===== src/rtl/dram_req_arbiter.sv =====
// Shares one DRAM controller user port among NREQ requesters; reads are tagged in order so beats route back.
// Grants are combinational from req_valid; DRAMARB_FIXED_PRIO_EN selects fixed lowest-index priority.
package dram_req_arbiter_pkg;
  typedef struct packed {
    logic clk;
  } iu_clk_type;
endpackage

module dram_req_arbiter
  import dram_req_arbiter_pkg::*;
#(
  parameter int NREQ     = 4,
  parameter int ADDRW    = 28,
  parameter int DATAW    = 144,
  parameter int WBEATS   = 2,
  parameter int RBEATS   = 2,
  parameter int TAGDEPTH = 8
) (
  input  iu_clk_type              gclk,
  input  logic                    rst,
  input  logic [NREQ-1:0]         req_valid,
  input  logic [NREQ-1:0]         req_we,
  input  logic [NREQ*ADDRW-1:0]   req_addr,
  input  logic [NREQ*DATAW-1:0]   req_wdata,
  output logic [NREQ-1:0]         req_ack,
  output logic [NREQ-1:0]         req_wbeat,
  input  logic                    af_full,
  input  logic                    wb_full,
  output logic                    af_we,
  output logic [ADDRW-1:0]        af_addr,
  output logic                    af_read,
  output logic                    wb_we,
  output logic [DATAW-1:0]        wb_data,
  input  logic                    rb_empty,
  output logic                    rb_re,
  input  logic [DATAW-1:0]        rb_data,
  output logic [NREQ-1:0]         rsp_valid,
  output logic [DATAW-1:0]        rsp_data,
  output logic                    rsp_last,
  output logic                    tag_full,
  output logic                    err_orphan
);
  localparam int IDW = (NREQ > 1) ? $clog2(NREQ) : 1;
  localparam int PW  = $clog2(TAGDEPTH);
  localparam int WCW = (WBEATS > 1) ? $clog2(WBEATS) : 1;
  localparam int RCW = (RBEATS > 1) ? $clog2(RBEATS) : 1;
  localparam logic [PW:0] TAG_FULL_CNT = (PW+1)'(TAGDEPTH);
  localparam logic [0:0] IDLE  = 1'b0;
  localparam logic [0:0] WDATA = 1'b1;

  logic            clk;
  logic [0:0]      state;
  logic [IDW-1:0]  owner;
  logic [WCW-1:0]  wbeat_cnt;
  logic [RCW-1:0]  rbeat_cnt;
  logic [IDW-1:0]  tag_mem [TAGDEPTH];
  logic [PW-1:0]   tag_wptr;
  logic [PW-1:0]   tag_rptr;
  logic [PW:0]     tag_cnt;
  logic            tag_empty;
  logic            tag_push;
  logic            tag_pop;
  logic            rsp_pend;
  logic [NREQ-1:0] elig;
  logic            grant_vld;
  logic [IDW-1:0]  gid;
  logic            grant_wr;
  logic            wd_beat;
  logic [IDW-1:0]  wsel;

  assign clk = gclk.clk;

`ifndef DRAMARB_FIXED_PRIO_EN
  localparam logic [IDW:0] NREQ_W = (IDW+1)'(NREQ);
  logic [IDW-1:0] rr_ptr;

  always_ff @(posedge clk or posedge rst) begin
    if (rst)
      rr_ptr <= '0;
    else if (grant_vld)
      rr_ptr <= (gid == IDW'(NREQ-1)) ? '0 : gid + IDW'(1);
  end
`endif

  assign tag_full  = (tag_cnt == TAG_FULL_CNT);
  assign tag_empty = (tag_cnt == '0);

  // Eligibility uses the registered full flags; nothing is granted in WDATA or while in reset.
  always_comb begin
    for (int i = 0; i < NREQ; i++)
      elig[i] = req_valid[i] & ~af_full & (req_we[i] ? ~wb_full : ~tag_full);
    if (rst || state != IDLE)
      elig = '0;
  end

  // Scan downwards so the candidate nearest the start position is assigned last and wins.
  always_comb begin
    logic [IDW:0] idx;
    grant_vld = 1'b0;
    gid       = '0;
    idx       = '0;
    for (int k = NREQ-1; k >= 0; k--) begin
`ifdef DRAMARB_FIXED_PRIO_EN
      idx = (IDW+1)'(k);
`else
      idx = {1'b0, rr_ptr} + (IDW+1)'(k);
      if (idx >= NREQ_W)
        idx = idx - NREQ_W;
`endif
      if (elig[idx[IDW-1:0]]) begin
        grant_vld = 1'b1;
        gid       = idx[IDW-1:0];
      end
    end
  end

  assign grant_wr  = grant_vld & req_we[gid];
  assign wd_beat   = (state == WDATA) & ~wb_full;
  assign wsel      = grant_vld ? gid : owner;

  assign af_we     = grant_vld;
  assign af_addr   = req_addr[gid*ADDRW +: ADDRW];
  assign af_read   = ~req_we[gid];
  assign req_ack   = grant_vld ? (NREQ'(1) << gid) : '0;
  assign wb_we     = grant_wr | wd_beat;
  assign wb_data   = req_wdata[wsel*DATAW +: DATAW];
  assign req_wbeat = wb_we ? (NREQ'(1) << wsel) : '0;

  always_ff @(posedge clk or posedge rst) begin
    if (rst) begin
      state     <= IDLE;
      owner     <= '0;
      wbeat_cnt <= '0;
    end else if (state == IDLE) begin
      if (grant_wr && WBEATS > 1) begin
        state     <= WDATA;
        owner     <= gid;
        wbeat_cnt <= WCW'(1);
      end
    end else if (wd_beat) begin
      if (wbeat_cnt == WCW'(WBEATS-1)) begin
        state     <= IDLE;
        wbeat_cnt <= '0;
      end else begin
        wbeat_cnt <= wbeat_cnt + WCW'(1);
      end
    end
  end

  // Return path: the tag head owns every beat until its last one retires it.
  assign tag_push  = grant_vld & ~req_we[gid];
  assign rb_re     = ~rb_empty & ~tag_empty;
  assign rsp_last  = rsp_pend & ~tag_empty & (rbeat_cnt == RCW'(RBEATS-1));
  assign tag_pop   = rsp_last;
  assign rsp_valid = (rsp_pend & ~tag_empty) ? (NREQ'(1) << tag_mem[tag_rptr]) : '0;
  assign rsp_data  = rb_data;

  always_ff @(posedge clk) begin
    if (tag_push)
      tag_mem[tag_wptr] <= gid;
  end

  always_ff @(posedge clk or posedge rst) begin
    if (rst) begin
      tag_wptr   <= '0;
      tag_rptr   <= '0;
      tag_cnt    <= '0;
      rsp_pend   <= 1'b0;
      rbeat_cnt  <= '0;
      err_orphan <= 1'b0;
    end else begin
      rsp_pend <= rb_re;
      if (tag_push)
        tag_wptr <= tag_wptr + PW'(1);
      if (tag_pop)
        tag_rptr <= tag_rptr + PW'(1);
      if (tag_push && !tag_pop)
        tag_cnt <= tag_cnt + (PW+1)'(1);
      else if (!tag_push && tag_pop)
        tag_cnt <= tag_cnt - (PW+1)'(1);
      if (rsp_pend && !tag_empty)
        rbeat_cnt <= rsp_last ? '0 : rbeat_cnt + RCW'(1);
      if (!rb_empty && tag_empty)
        err_orphan <= 1'b1;
    end
  end

endmodule

===== config.mk =====
export PLATFORM = asap7
export DESIGN_NAME = dram_req_arbiter
export DESIGN_NICKNAME = d
export VERILOG_FILES = /design/src/rtl/dram_req_arbiter.sv
export SDC_FILE = /design/constraint.sdc
export NUM_CORES = 1
export LEC_CHECK = 0
export BUFFER_PORTS_ARGS = -buffer_cell BUFx3_ASAP7_75t_R
export CAP_MARGIN = 25
export CORE_AREA = 1 1 39.2 39.4
export CORNER = BC
export DETAILED_ROUTE_END_ITERATION = 7
export DIE_AREA = 0 0 40.2 40.4
export GPL_ROUTABILITY_DRIVEN = 0
export PLACE_DENSITY = 0.3
export SLEW_MARGIN = 20
export SYNTH_ARGS = -nofsm -noshare
export SYNTH_HDL_FRONTEND = slang
export SYNTH_SLANG_ARGS = --single-unit

===== constraint.sdc =====
# times in ps, capacitances in fF
create_clock -name gclk -period 940 [get_ports gclk]
set_input_delay 94 -clock gclk [delete_from_list [all_inputs] [get_ports gclk]]
set_output_delay 94 -clock gclk [all_outputs]
set_load 1 [all_outputs]

Yosys cells after proc, flatten, opt, wreduce, memory -nomap -nowiden
Memories as Yosys holds them, arrays and structs flattened.
Cells that the tools add are included.
{"block": "totals", "latch_bits": 0, "reg_bits": 19, "out_inout_bits": 335, "n_memories": 1, "romBits": 0, "ramBits": 16}
{"block": "classes", "bitwise": 22, "eq_ne": 3, "n_reduce_logical": 14, "mul": 2, "order_cmp": 9, "div": 0, "addsub": 14, "n_mux": 45, "shifts": 5}
{"name": "tag_mem", "words": 8, "word_bits": 2, "rd": 1, "rd_clocked_by_memory_dff": 0, "wr": 1, "line_no": "56", "rtl": "logic [IDW-1:0] tag_mem [TAGDEPTH];"}
{"cell": "$shiftx A576 B11 Y144", "n": 1}
{"cell": "$shiftx A112 B8 Y28", "n": 1}
{"cell": "$mux W1", "n": 24}
{"cell": "$mux W4", "n": 6}
{"cell": "$mux W2", "n": 10}
{"cell": "$lt A2 B3 Y1 const B", "n": 5}
{"cell": "$and A1 B1 Y1", "n": 14}
{"cell": "$shl A1 B2 Y4 const A", "n": 3}
{"cell": "$bmux W1 S2", "n": 5}
{"cell": "$ge A3 B3 Y1 const B", "n": 3}
{"cell": "$sub A2 B1 Y2 const B", "n": 4}
{"cell": "$not A1 Y1", "n": 7}
{"cell": "$add A2 B2 Y3 const B", "n": 2}
{"cell": "$add A3 B1 Y3 const B", "n": 2}
{"cell": "$mul A2 B4 Y6 const B", "n": 1}
{"cell": "$mul A2 B3 Y5 const B", "n": 1}
{"cell": "$add A4 B1 Y4 const B", "n": 1}
{"cell": "$eq A4 B4 Y1 const B", "n": 1}
{"cell": "$logic_and A1 B1 Y1", "n": 4}
{"cell": "$logic_not A1 Y1", "n": 4}
{"cell": "$logic_not A4 Y1", "n": 1}
{"cell": "$reduce_and A2 Y1", "n": 2}
{"cell": "$reduce_bool A2 Y1", "n": 2}
{"cell": "$sub A4 B1 Y4 const B", "n": 1}
{"cell": "other kinds (8)", "n": 9}

Longest topological paths before layout
Gate-level depths: netlist (run 1).
{"block": "logic_depth", "ltp_word": 19, "ltp_mapped": 15}

Least setup slack after synthesis (run 1)
No wires, ideal clock.
{"block": "synth_timing", "path_kind": "input port to output port", "start": "input wb_full", "end": "output wb_data[100]", "t_arrival_ps": 340.2, "setup_slack_ps": 505.8, "cell_stages": 14, "required_time_ps": 846.0, "path_cell_list": "BUFx6f > NAND2x1 > AND4x1 > NAND2x1 > AO32x1 > BUFx3 > NOR3x2 > BUFx6f > OAI21x1 > AND2x4 > BUFx12f > BUFx6f > AO222x2 > AO21x2"}
{"block": "synth_via", "elab_chain_cells": 13, "word_cells_on_any_way": 29, "cone_classes": "mul (1); shift (1); mux (22); bitwise (5)"}
{"item": "start: declaration", "line_no": "28", "rtl": "input logic wb_full,"}
{"item": "$not A1 Y1 *", "line_no": "91", "rtl": "elig[i] = req_valid[i] & ~af_full & (req_we[i] ? ~wb_full : ~tag_full);"}
{"item": "$mux W1", "line_no": "91"}
{"item": "$and A1 B1 Y1", "line_no": "91"}
{"item": "$mux W4 *", "line_no": "92", "rtl": "if (rst || state != IDLE)"}
{"item": "$bmux W1 S2", "line_no": "110", "rtl": "if (elig[idx[IDW-1:0]]) begin"}
{"item": "$mux W1 (not written as such)", "line_no": "110"}
{"item": "$mux W2 or $mux W1 (tied branches) (4 in series)", "line_no": "110"}
{"item": "$mux W2 *", "line_no": "119", "rtl": "assign wsel = grant_vld ? gid : owner;"}
{"item": "$mul A2 B4 Y6 *", "line_no": "126", "rtl": "assign wb_data = req_wdata[wsel*DATAW +: DATAW];"}
{"item": "$shiftx A576 B11 Y144 *", "line_no": "126"}
{"item": "end: declaration", "line_no": "33", "rtl": "output logic [DATAW-1:0] wb_data,"}
Mark *: on every way between the ends. The rest lies on a longest branch, timed or not. The select of a mux whose other input is x is not followed.

Worst setup path after layout (run 1)
{"block": "layout_timing", "start": "input rst", "end": "output wb_data[126]"}
{"block": "layout_via", "elab_chain_cells": 11, "word_cells_on_any_way": 21, "cone_classes": "mul (1); shift (1); mux (18); reduce/logical (1)"}
{"item": "start: declaration", "line_no": "20", "rtl": "input logic rst,"}
{"item": "$logic_or A1 B1 Y1 *", "line_no": "92"}
{"item": "$mux W4 *", "line_no": "92"}
{"item": "$bmux W1 S2", "line_no": "110"}
{"item": "$mux W1 (not written as such)", "line_no": "110"}
{"item": "$mux W2 or $mux W1 (tied branches) (4 in series)", "line_no": "110"}
{"item": "$mux W2 *", "line_no": "119"}
{"item": "$mul A2 B4 Y6 *", "line_no": "126"}
{"item": "$shiftx A576 B11 Y144 *", "line_no": "126"}
Marked as above.

==> flow_summary_export.csv, run 1 <==
group,metric,value,unit
run_status,outcome,"finished clean",
worst_setup_path,cp_cell_sequence,"BUFx3 -> NOR2x1 -> AND4x1 -> AND3x1 -> AO32x1 -> NOR3x2 -> AND2x2 -> AND2x4 -> BUFx16f -> BUFx3 -> AO222x2 -> AO21x2 -> BUFx3",
detailed_routing,num_vias,14900,
global_routing,grt_pass1_vias,13800,
synth,synthArstFlopShare,54.3,%
clock_tree,clkTransAtPathRegs,14,ps
detailed_routing,wl_per_cell,5.93,um
power_and_ir_drop,combPwrFrac,87.3,%
global_routing,grtUsageTotal,8.20,%
synth,synth.most_common_cell,"BUFx2",
power_and_ir_drop,clockPowerShare,4.0,%
floorplan,dieArea,0.00162,mm^2
floorplan,start_util,7.28,%
sta,worst_slew_pin_slew,233,ps
floorplan,die_width,40.2,um
synth,synth_top_area_cell,"AO222x2",
sta,min_period_over_period,69.1,%
power_and_ir_drop,switchingPower,702,uW
sta,setup_viol,0,
synth,ys.flop_type,"DFFASRHQNx1",
detailed_routing,route.detailed.drc,0,
detailed_routing,drt-total-wl,11800,um
floorplan,die_h,40.4,um
clock_tree,clkLatencyLatePin,37,ps
floorplan,coreArea,0.00145,mm^2
power_and_ir_drop,leakagePower,0.114,uW
worst_setup_path,crit_path_max_incr_delay,53,ps
detailed_routing,drtIter0Drc,254,
detailed_routing,drtAntennaViolNets,0,
placement,io_buffers,891,
clock_tree,ctsHtreeMaxLevel,2,
global_routing,overflow,0,
worst_setup_path,worstPathMaxFanout,46,
sta,finalCriticalPeriod,649,ps
worst_setup_path,worstPathRequired,846,ps
global_routing,grt_max_degree,101,
sta,rsz0062_at_grt,"no",
power_and_ir_drop,pwr_density_cell,9050,mW/mm^2
run,drv_cap,0,
worst_setup_path,crit_path_frequent_cell,"BUFx3",
sta,fin_setup_tns,0,ps
clock_tree,cts_root_buf,"BUFx8",
clock_tree,cts_num_sinks,35,
power_and_ir_drop,power,1630,uW
sta,drv_slew,0,
sta,finalHoldViolCount,0,
detailed_routing,via_per_inst,7.49,
placement,placed_area,177,um^2
power_and_ir_drop,seq_power_share,8.8,%
worst_setup_path,crit_type,"input pin to primary output",
clock_tree,cts_max_path_buffers,2,
synth,ys_seq_area_share,11.2,%
synth,yosysWarnings,1,
cells_and_area,instances_no_fill,1990,
synth,avgSynthCellArea,0.112,um^2
synth,synthCells,945,
global_routing,grt_pass1_wl,14300,um
cells_and_area,syn_to_final_growth,70.3,%
floorplan,boundaryPins,1180,
floorplan,rows,141,
synth,synthTopCellsByCount,"BUFx2 (212), AO222x2 (145), AO21x1 (141)",
worst_setup_path,start_kind,"input pin",
min_path,min_path_type,"flip-flop to flip-flop",
cells_and_area,n_fill_cell,5832,
power_and_ir_drop,power.share.switching,43.2,%
clock_tree,ctsHoldBuffers,0,
sta,max_slew_margin,27.2,%
cells_and_area,fin_area,180,um^2
power_and_ir_drop,ir_drop,2.69,mV
clock_tree,cts_tree,"built",
clock_tree,cts_resized,0,
clock_tree,post-cts-setup-buffer-count,0,
synth,yosysUniqueCellTypes,46,
power_and_ir_drop,p_int,925,uW
cells_and_area,layout-drive-gt1-share,78.0,%
placement,dp.cells,1979,
cells_and_area,nets,2482,
synth,synth_area_leaders,"AO222x2 (24%), BUFx2 (15%), AO21x1 (12%)",
worst_setup_path,cp-end-kind,"primary output",
worst_setup_path,cp_slowest_cell,"BUFx3",
placement,dp.final_hpwl,10700,um
cells_and_area,antenna_cells,0,
synth,synth-seq-cells,35,
sta,fmax,1.54,GHz
synth,syn_area,106,um^2
worst_setup_path,cp.arrival,555,ps
synth,synth.top_cell.area_share,24.0,%
clock_tree,cts-buffers-inserted,5,
sta,fin_skew,2.28,ps
detailed_routing,drtPass1Iterations,6,
-- per-layer routing --
layer | up-vias | GRT usage, % | wire (um)
M5 | 150 | 6.70 | 1780
M1 | 4894 | - | -
M4 | 758 | 7.43 | 2140
M3 | 1548 | 13.9 | 4480
M2 | 7549 | 11.8 | 3000
M6 | 12 | 2.51 | 377
M7 | - | 0.178 | 31
-- cell type report --
cell class | count | area [um^2] | area share [%]
flip-flops and latches | 35 | 11.9 | 6.60
clock buffers | 6 | 1.31 | 0.730
repair buffers | 904 | 79.8 | 44.4
inverters | 28 | 1.24 | 0.689
well taps | 353 | 10.3 | 5.72
multi-input cells | 643 | 74.0 | 41.2
clock inverters | 2 | 0.394 | 0.219
tie cells | 19 | 0.831 | 0.462
-- metrics by stage --
stage,hold WS [ps],util (%),setup WS (ps)
final,36.4,12.4,291
after global routing,37.4,12.4,269
after CTS,36.6,12.3,251
after detailed placement,36.3,12.2,253
after global placement,36.4,12.2,259
after floorplan,35.2,-,506
-- path summary, 6_finish.rpt --
| kind | from | to | slack, ps | depth (start not counted) |
|---|---|---|---|---|
| worst max-delay path | rst | wb_data[126] | 291 | 13 |
| worst min-delay path | tag_mem[3][0]$_DFFE_PP_ | tag_mem[3][0]$_DFFE_PP_ | 36 | 1 |
| worst max register to register | tag_cnt[1]$_DFFE_PP0P_ | tag_cnt[2]$_DFFE_PP0P_ | 513 | 13 |
| worst min register to register | tag_mem[3][0]$_DFFE_PP_ | tag_mem[3][0]$_DFFE_PP_ | 36 | 1 |
| max in group asynchronous | rst | rbeat_cnt$_DFFE_PP0P_ | 827 | 2 |
| min in group asynchronous | rst | state$_DFF_PP0_ | 86 | 2 |
-- registers in the layout, summed over array words and instances, names as in the netlist --
register,count
rr_ptr,2
tag_cnt,4
tag_rptr,3
rsp_pend,1
err_orphan,1
tag_mem,16
wbeat_cnt,1
owner,2
tag_wptr,3
state,1
rbeat_cnt,1
-- logic make-up (layout without fill, tap and decap cells) --
logic type               count (synthesis)  after routing  synth area share, %
XOR/XNOR                                 8              8                 1.21
AND/OR/NAND/NOR                        227            227                 20.3
buffers and inverters                  266            940                 18.6
AO/OA/AOI/OAI                          407            407                 48.4
other                                    1             19               0.0414
flip-flops                              35             35                 11.2
adder cells (fa/ha/maj)                  1              1                0.193
-- power groups by stage --
stage | Sequential (uW) | Combinational (uW) | Clock (uW)
after floorplan | 126 | 852 | 0
after global placement | 145 | 1420 | 0
after detailed placement | 145 | 1420 | 0
after CTS | 143 | 1430 | 66.3
after global routing | 146 | 1480 | 68.2
final | 142 | 1420 | 64.8
-- worst max-delay path: cells and delay by family --
family	cells	cell delay, ps
simple gates	6	164
buf+inv	4	105
compound gates	3	110
-- cells in the final DEF (no fill, tap or decap), drive strengths merged --
cell type	Yosys	final
OA21	39	39
OR4	1	1
XOR2	1	1
AND5	6	6
AO21	190	190
AOI21	8	8
AO32	3	3
OR2	2	2
AO221	1	1
FA	1	1
INV	28	29
OAI21	4	4
XNOR2	7	7
TIEHI	1	19
CKINVDC	0	1
NAND2	23	23
DFFASRHQN	19	19
OAI22	1	1
AND2	100	100
AOI22	2	2
NOR3	4	4
BUF	238	910
AO31	2	2
OA22	1	1
NAND3	4	4
AND3	6	6
AND4	6	6
NOR2	22	22
OA31	1	1
AOI221	1	1
AO222	145	145
OA211	9	9
DFFHQN	16	16
OR3	53	53
No activity file was read; power rests on OpenSTA's default activity.
==> run 2, diff against run 1 <==
--- a/config.mk
+++ b/config.mk
@@ -7,10 +7,10 @@
 export LEC_CHECK = 0
 export BUFFER_PORTS_ARGS = -buffer_cell BUFx3_ASAP7_75t_R
 export CAP_MARGIN = 25
-export CORE_AREA = 1 1 39.2 39.4
+export CORE_AREA = 1 1 39.3 39.5
 export CORNER = BC
 export DETAILED_ROUTE_END_ITERATION = 7
-export DIE_AREA = 0 0 40.2 40.4
+export DIE_AREA = 0 0 40.3 40.5
 export GPL_ROUTABILITY_DRIVEN = 0
 export PLACE_DENSITY = 0.3
 export SLEW_MARGIN = 20
==> constraint.sdc (replaced) <==
# times in ps, capacitances in fF
create_clock -name gclk -period 540 [get_ports gclk]
set_input_delay 54 -clock gclk [delete_from_list [all_inputs] [get_ports gclk]]
set_output_delay 54 -clock gclk [all_outputs]
set_load 1 [all_outputs]
==> flow_summary_export.csv, run 2 (synthesis gave the netlist of run 1 again) <==
group,metric,value,unit
global_routing,overflow,0,
clock_tree,post-cts-setup-buffer-count,0,
sta,drv_slew,0,
floorplan,die_h,40.5,um
worst_setup_path,cp_cell_sequence,"NAND3x2 -> OR3x1 -> AND3x1 -> AO32x1 -> NOR3x2 -> AND2x2 -> AND2x4 -> BUFx6f -> AO222x2 -> AO21x1 -> BUFx3",
global_routing,grtUsageTotal,8.15,%
floorplan,dieArea,0.00163,mm^2
sta,min_period_over_period,96.8,%
sta,fin_skew,2.13,ps
cells_and_area,largest_register_ffs,16,
sta,worst_slew_pin_slew,202,ps
sta,fin_setup_tns,0,ps
clock_tree,cts_resized,0,
run_status,outcome,"finished clean",
cells_and_area,layout-drive-gt1-share,78.2,%
cells_and_area,final-seq-area,11.9,um^2
worst_setup_path,crit_type,"flip-flop to primary output",
sta,finalHoldViolCount,0,
floorplan,rows,142,
cells_and_area,utilization,12.3,%
cells_and_area,antenna_cells,0,
detailed_routing,via_per_inst,7.54,
power_and_ir_drop,pwr_density_cell,15900,mW/mm^2
worst_setup_path,cp.arrival,469,ps
power_and_ir_drop,ir_drop,5.40,mV
global_routing,grt_pass1_wl,14300,um
cells_and_area,nets,2496,
floorplan,boundaryPins,1180,
worst_setup_path,cp_slowest_cell,"DFFASRHQNx1",
clock_tree,cts_root_buf,"BUFx8",
worst_setup_path,r2r-start,"tag_cnt[0]$_DFFE_PP0P_",
cells_and_area,regMostFlops,"tag_mem",
worst_setup_path,r2r_end,"tag_cnt[2]$_DFFE_PP0P_",
placement,dp.final_hpwl,10600,um
clock_tree,ctsHtreeMaxLevel,2,
run,drv_cap,0,
detailed_routing,wl_per_cell,5.85,um
detailed_routing,drtIter0Drc,276,
sta,fmax,1.91,GHz
worst_setup_path,reg2reg_depth,13,
cells_and_area,final_common_cell,"BUFx3",
worst_setup_path,crit_path_end,"wb_data[23]",
worst_setup_path,cp-end-kind,"primary output",
clock_tree,ctsHoldBuffers,0,
cells_and_area,final_cell_mix,"BUFx3 (910), AO222x2 (145), AO21x1 (141), AND2x2 (95), OR3x1 (51)",
cells_and_area,syn_to_final_growth,70.7,%
worst_setup_path,crit_path_max_incr_delay,63,ps
sta,rsz0062_at_grt,"no",
clock_tree,clkLatencyLatePin,38,ps
detailed_routing,drtAntennaViolNets,0,
detailed_routing,num_vias,15100,
worst_setup_path,worstPathRequired,486,ps
cells_and_area,n_fill_cell,5885,
placement,placed_area,179,um^2
floorplan,die_width,40.3,um
worst_setup_path,rrSetupSlack,84,ps
worst_setup_path,worstPathMaxFanout,47,
sta,setup_viol,0,
cells_and_area,top_regs,"tag_mem: 16 flops, tag_cnt: 4 flops",
clock_tree,cts_max_path_buffers,2,
floorplan,start_util,7.21,%
min_path,min_delay_path_depth,2,
min_path,min_path_type,"input pin to flip-flop",
worst_setup_path,start_kind,"flip-flop",
worst_setup_path,setup.worst_path.start,"tag_cnt[1]$_DFFE_PP0P_",
global_routing,grt_pass1_vias,13900,
detailed_routing,drtPass1Iterations,4,
floorplan,coreArea,0.00147,mm^2
detailed_routing,route.detailed.drc,0,
min_path,worstHoldStart,"rb_empty",
clock_tree,cts_tree,"built",
clock_tree,clkTransAtPathRegs,13,ps
cells_and_area,fin_area,180,um^2
power_and_ir_drop,leakagePower,0.114,uW
clock_tree,cts_num_sinks,35,
detailed_routing,drt-total-wl,11800,um
placement,io_buffers,891,
cells_and_area,multi_input_area,74.0,um^2
sta,max_slew_margin,36.8,%
clock_tree,cts-buffers-inserted,5,
sta,finalCriticalPeriod,523,ps
global_routing,grt_max_degree,66,
-- run 2: where the power goes --
| group | internal, uW | switching (uW) |
|---|---|---|
| sequential | 179 | 69.3 |
| combinational | 1360 | 1160 |
| clock | 45.3 | 42.5 |
-- run 2: cell type report --
type	instances	share of cell area, %
Timing Repair Buffer	918	44.8
Sequential cell	35	6.58
Inverter	28	0.688
Clock inverter	3	0.138
Multi-Input combinational cell	643	41.1
Tap cell	356	5.76
Clock buffer	5	0.485
Tie cell	19	0.461
-- run 2: worst min-delay path by stage --
stage	to	slack, ps
floorplan	tag_mem[3][0]$_DFFE_PP_	35
global placement	tag_mem[7][0]$_DFFE_PP_	36
global route	rsp_pend$_DFF_PP0_	25
detailed placement	tag_mem[3][0]$_DFFE_PP_	36
CTS	rsp_pend$_DFF_PP0_	24
finish	rsp_pend$_DFF_PP0_	25
-- run 2: through the flow --
stage	cells	hold WS, ps	total power, uW	setup WS (ps)
6_report	2007	25.5	2860	17.0
5_1_grt	2007	25.2	2980	3.69
4_1_cts	2007	24.4	2900	29.7
3_5_place_dp	1999	36.4	2800	66.0
3_3_place_gp	1999	36.5	2800	73.1
2_1_floorplan	963	35.2	1700	180
-- run 2: layer usage --
metal | vias up | wire length [um] | global-route usage [%]
M6 | 22 | 271 | 1.89
M4 | 798 | 2330 | 7.91
M7 | - | 36 | 0.182
M1 | 4921 | - | -
M3 | 1628 | 4220 | 12.8
M5 | 126 | 1770 | 7.04
M2 | 7646 | 3130 | 12.4
-- run 2: worst max-delay path: cells and delay by family, from the launching register on --
family	cells	cell delay, ps
DFF	1	63
AOI/OAI and AO/OA	3	114
and+or+nand+nor	6	159
buffers and inverters	2	43
==> run 3, diff against run 2 <==
--- a/config.mk
+++ b/config.mk
@@ -7,10 +7,10 @@
 export LEC_CHECK = 0
 export BUFFER_PORTS_ARGS = -buffer_cell BUFx3_ASAP7_75t_R
 export CAP_MARGIN = 25
-export CORE_AREA = 1 1 39.3 39.5
+export CORE_AREA = 1 1 39.2 39.4
 export CORNER = BC
 export DETAILED_ROUTE_END_ITERATION = 7
-export DIE_AREA = 0 0 40.3 40.5
+export DIE_AREA = 0 0 40.2 40.4
 export GPL_ROUTABILITY_DRIVEN = 0
 export PLACE_DENSITY = 0.3
 export SLEW_MARGIN = 20
==> constraint.sdc (replaced) <==
# times in ps, capacitances in fF
create_clock -name gclk -period 620 [get_ports gclk]
set_input_delay 62 -clock gclk [delete_from_list [all_inputs] [get_ports gclk]]
set_output_delay 62 -clock gclk [all_outputs]
set_load 1 [all_outputs]
==> flow_summary_export.csv, run 3 (synthesis gave the netlist of run 1 again) <==
group,metric,value,unit
run_status,outcome,"finished clean",
sta,min_period_over_period,89.5,%
clock_tree,clkLatencyLatePin,38,ps
floorplan,die_h,40.4,um
cells_and_area,largest_register_ffs,16,
sta,drv_slew,0,
sta,fmax,1.80,GHz
sta,fin_skew,2.49,ps
worst_setup_path,cp-end-kind,"primary output",
clock_tree,clkTransAtPathRegs,13,ps
worst_setup_path,worstPathRequired,558,ps
global_routing,grt_pass1_vias,13800,
power_and_ir_drop,leakagePower,0.113,uW
worst_setup_path,cp.arrival,493,ps
cells_and_area,instances_no_fill,1998,
run,drv_cap,0,
floorplan,rows,141,
global_routing,grt_pass1_wl,14100,um
sta,worst_slew_pin_slew,242,ps
detailed_routing,drtIter0Drc,265,
detailed_routing,drtAntennaViolNets,0,
global_routing,grtUsageTotal,8.06,%
cells_and_area,nets,2490,
clock_tree,cts_root_buf,"BUFx8",
clock_tree,ctsHtreeMaxLevel,2,
clock_tree,cts_tree,"built",
clock_tree,ctsHoldBuffers,0,
power_and_ir_drop,ir_drop,3.86,mV
detailed_routing,num_vias,15100,
clock_tree,cts_num_sinks,35,
global_routing,grtUsagem2,12.5,%
floorplan,die_width,40.2,um
cells_and_area,layout-drive-gt1-share,78.1,%
sta,finalCriticalPeriod,555,ps
min_path,min_path_type,"input pin to flip-flop",
detailed_routing,wl_per_cell,5.81,um
global_routing,grt_util_m4,8.62,%
sta,rsz0062_at_grt,"no",
cells_and_area,top_regs,"tag_mem: 16 flops, tag_cnt: 4 flops",
detailed_routing,route.detailed.drc,0,
sta,whs,32.7,ps
detailed_routing,via_per_inst,7.57,
placement,dp.final_hpwl,10500,um
sta,fin_setup_tns,0,ps
placement,dp.cells,1990,
clock_tree,cts-buffers-inserted,5,
sta,max_slew_margin,24.3,%
floorplan,coreArea,0.00145,mm^2
cells_and_area,final_cell_mix,"BUFx3 (908), AO222x2 (145), AO21x1 (141), AND2x2 (95), OR3x1 (51)",
clock_tree,post-cts-setup-buffer-count,0,
detailed_routing,drt-total-wl,11600,um
placement,io_buffers,891,
worst_setup_path,worstPathMaxFanout,67,
cells_and_area,final_common_cell,"BUFx3",
clock_tree,cts_max_path_buffers,2,
worst_setup_path,crit_type,"flip-flop to primary output",
global_routing,grt_max_degree,68,
detailed_routing,drtPass1Iterations,4,
sta,setup_viol,0,
floorplan,dieArea,0.00162,mm^2
global_routing,overflow,0,
global_routing,globalRoutem3Util,12.5,%
cells_and_area,antenna_cells,0,
floorplan,start_util,7.28,%
cells_and_area,syn_to_final_growth,70.2,%
global_routing,top_usage_layer,"M2",
power_and_ir_drop,pwr_density_cell,13600,mW/mm^2
clock_tree,cts_resized,0,
cells_and_area,regMostFlops,"tag_mem",
sta,finalHoldViolCount,0,
worst_setup_path,start_kind,"flip-flop",
floorplan,boundaryPins,1180,
## run 3: cell types whose count changed in the layout (fill, tap and decap cells not counted), sizes merged
cell / delta
BUF: -4
INV: -2
## run 3: cell type report
cell class / instances / area [um^2]
well taps: 353 / 10.3
clock inverters: 1 / 0.0729
inverters: 28 / 1.24
flip-flops and latches: 35 / 11.9
repair buffers: 912 / 80.0
clock buffers: 7 / 1.39
tie cells: 19 / 0.831
multi-input cells: 643 / 74.0
fillers: 5829 / 1270
## run 3: per-layer routing
layer,up-vias,share of wire [%],routed length [um]
M1,4910,-,-
M7,-,0.22,25
M6,16,2.4,275
M4,714,22,2500
M5,136,14,1660
M2,7640,27,3090
M3,1701,35,4070
## run 3: final timing paths
check | from | to | slack (ps) | cells after the start
max | tag_cnt[0]$_DFFE_PP0P_ | wb_data[23] | 65 | 12
min | rb_empty | rsp_pend$_DFF_PP0_ | 33 | 2
min reg2reg | tag_mem[7][0]$_DFFE_PP_ | tag_mem[7][0]$_DFFE_PP_ | 36 | 1
max in group asynchronous | rst | tag_rptr[2]$_DFFE_PP0P_ | 538 | 2
max reg2reg | tag_cnt[0]$_DFFE_PP0P_ | tag_cnt[2]$_DFFE_PP0P_ | 188 | 13
min in group asynchronous | rst | wbeat_cnt$_DFFE_PP0P_ | 57 | 2
## run 3: power by group
group | leakage [uW] | internal [uW] | switching [uW]
Combinational | 0.107 | 1180 | 965
Sequential | 0.00470 | 156 | 61.1
Clock | 0.00131 | 60.8 | 34.6
Total | 0.113 | 1390 | 1060
## run 3: per-stage QoR
stage               util [%]  cell area (um^2)  setup slack [ps]  total power (uW)
global route            12.4               180              48.2              2570
global placement        12.3               178               127              2390
detailed placement      12.3               178               136              2390
finish                  12.4               180              65.4              2450
floorplan                  -               106               250              1480
CTS                     12.4               180              96.2              2490
## run 3: worst max-delay path, stage by stage, from the launching register on
cell	delay (ps)
DFFASRHQNx1	64
NAND3x2	18
OR3x1	31
AO32x1	29
NAND3x1	22
NAND3x1	13
BUFx3	28
AND2x2	32
AND2x4	21
BUFx6f	30
AO222x2	60
AO21x1	20
BUFx3	15
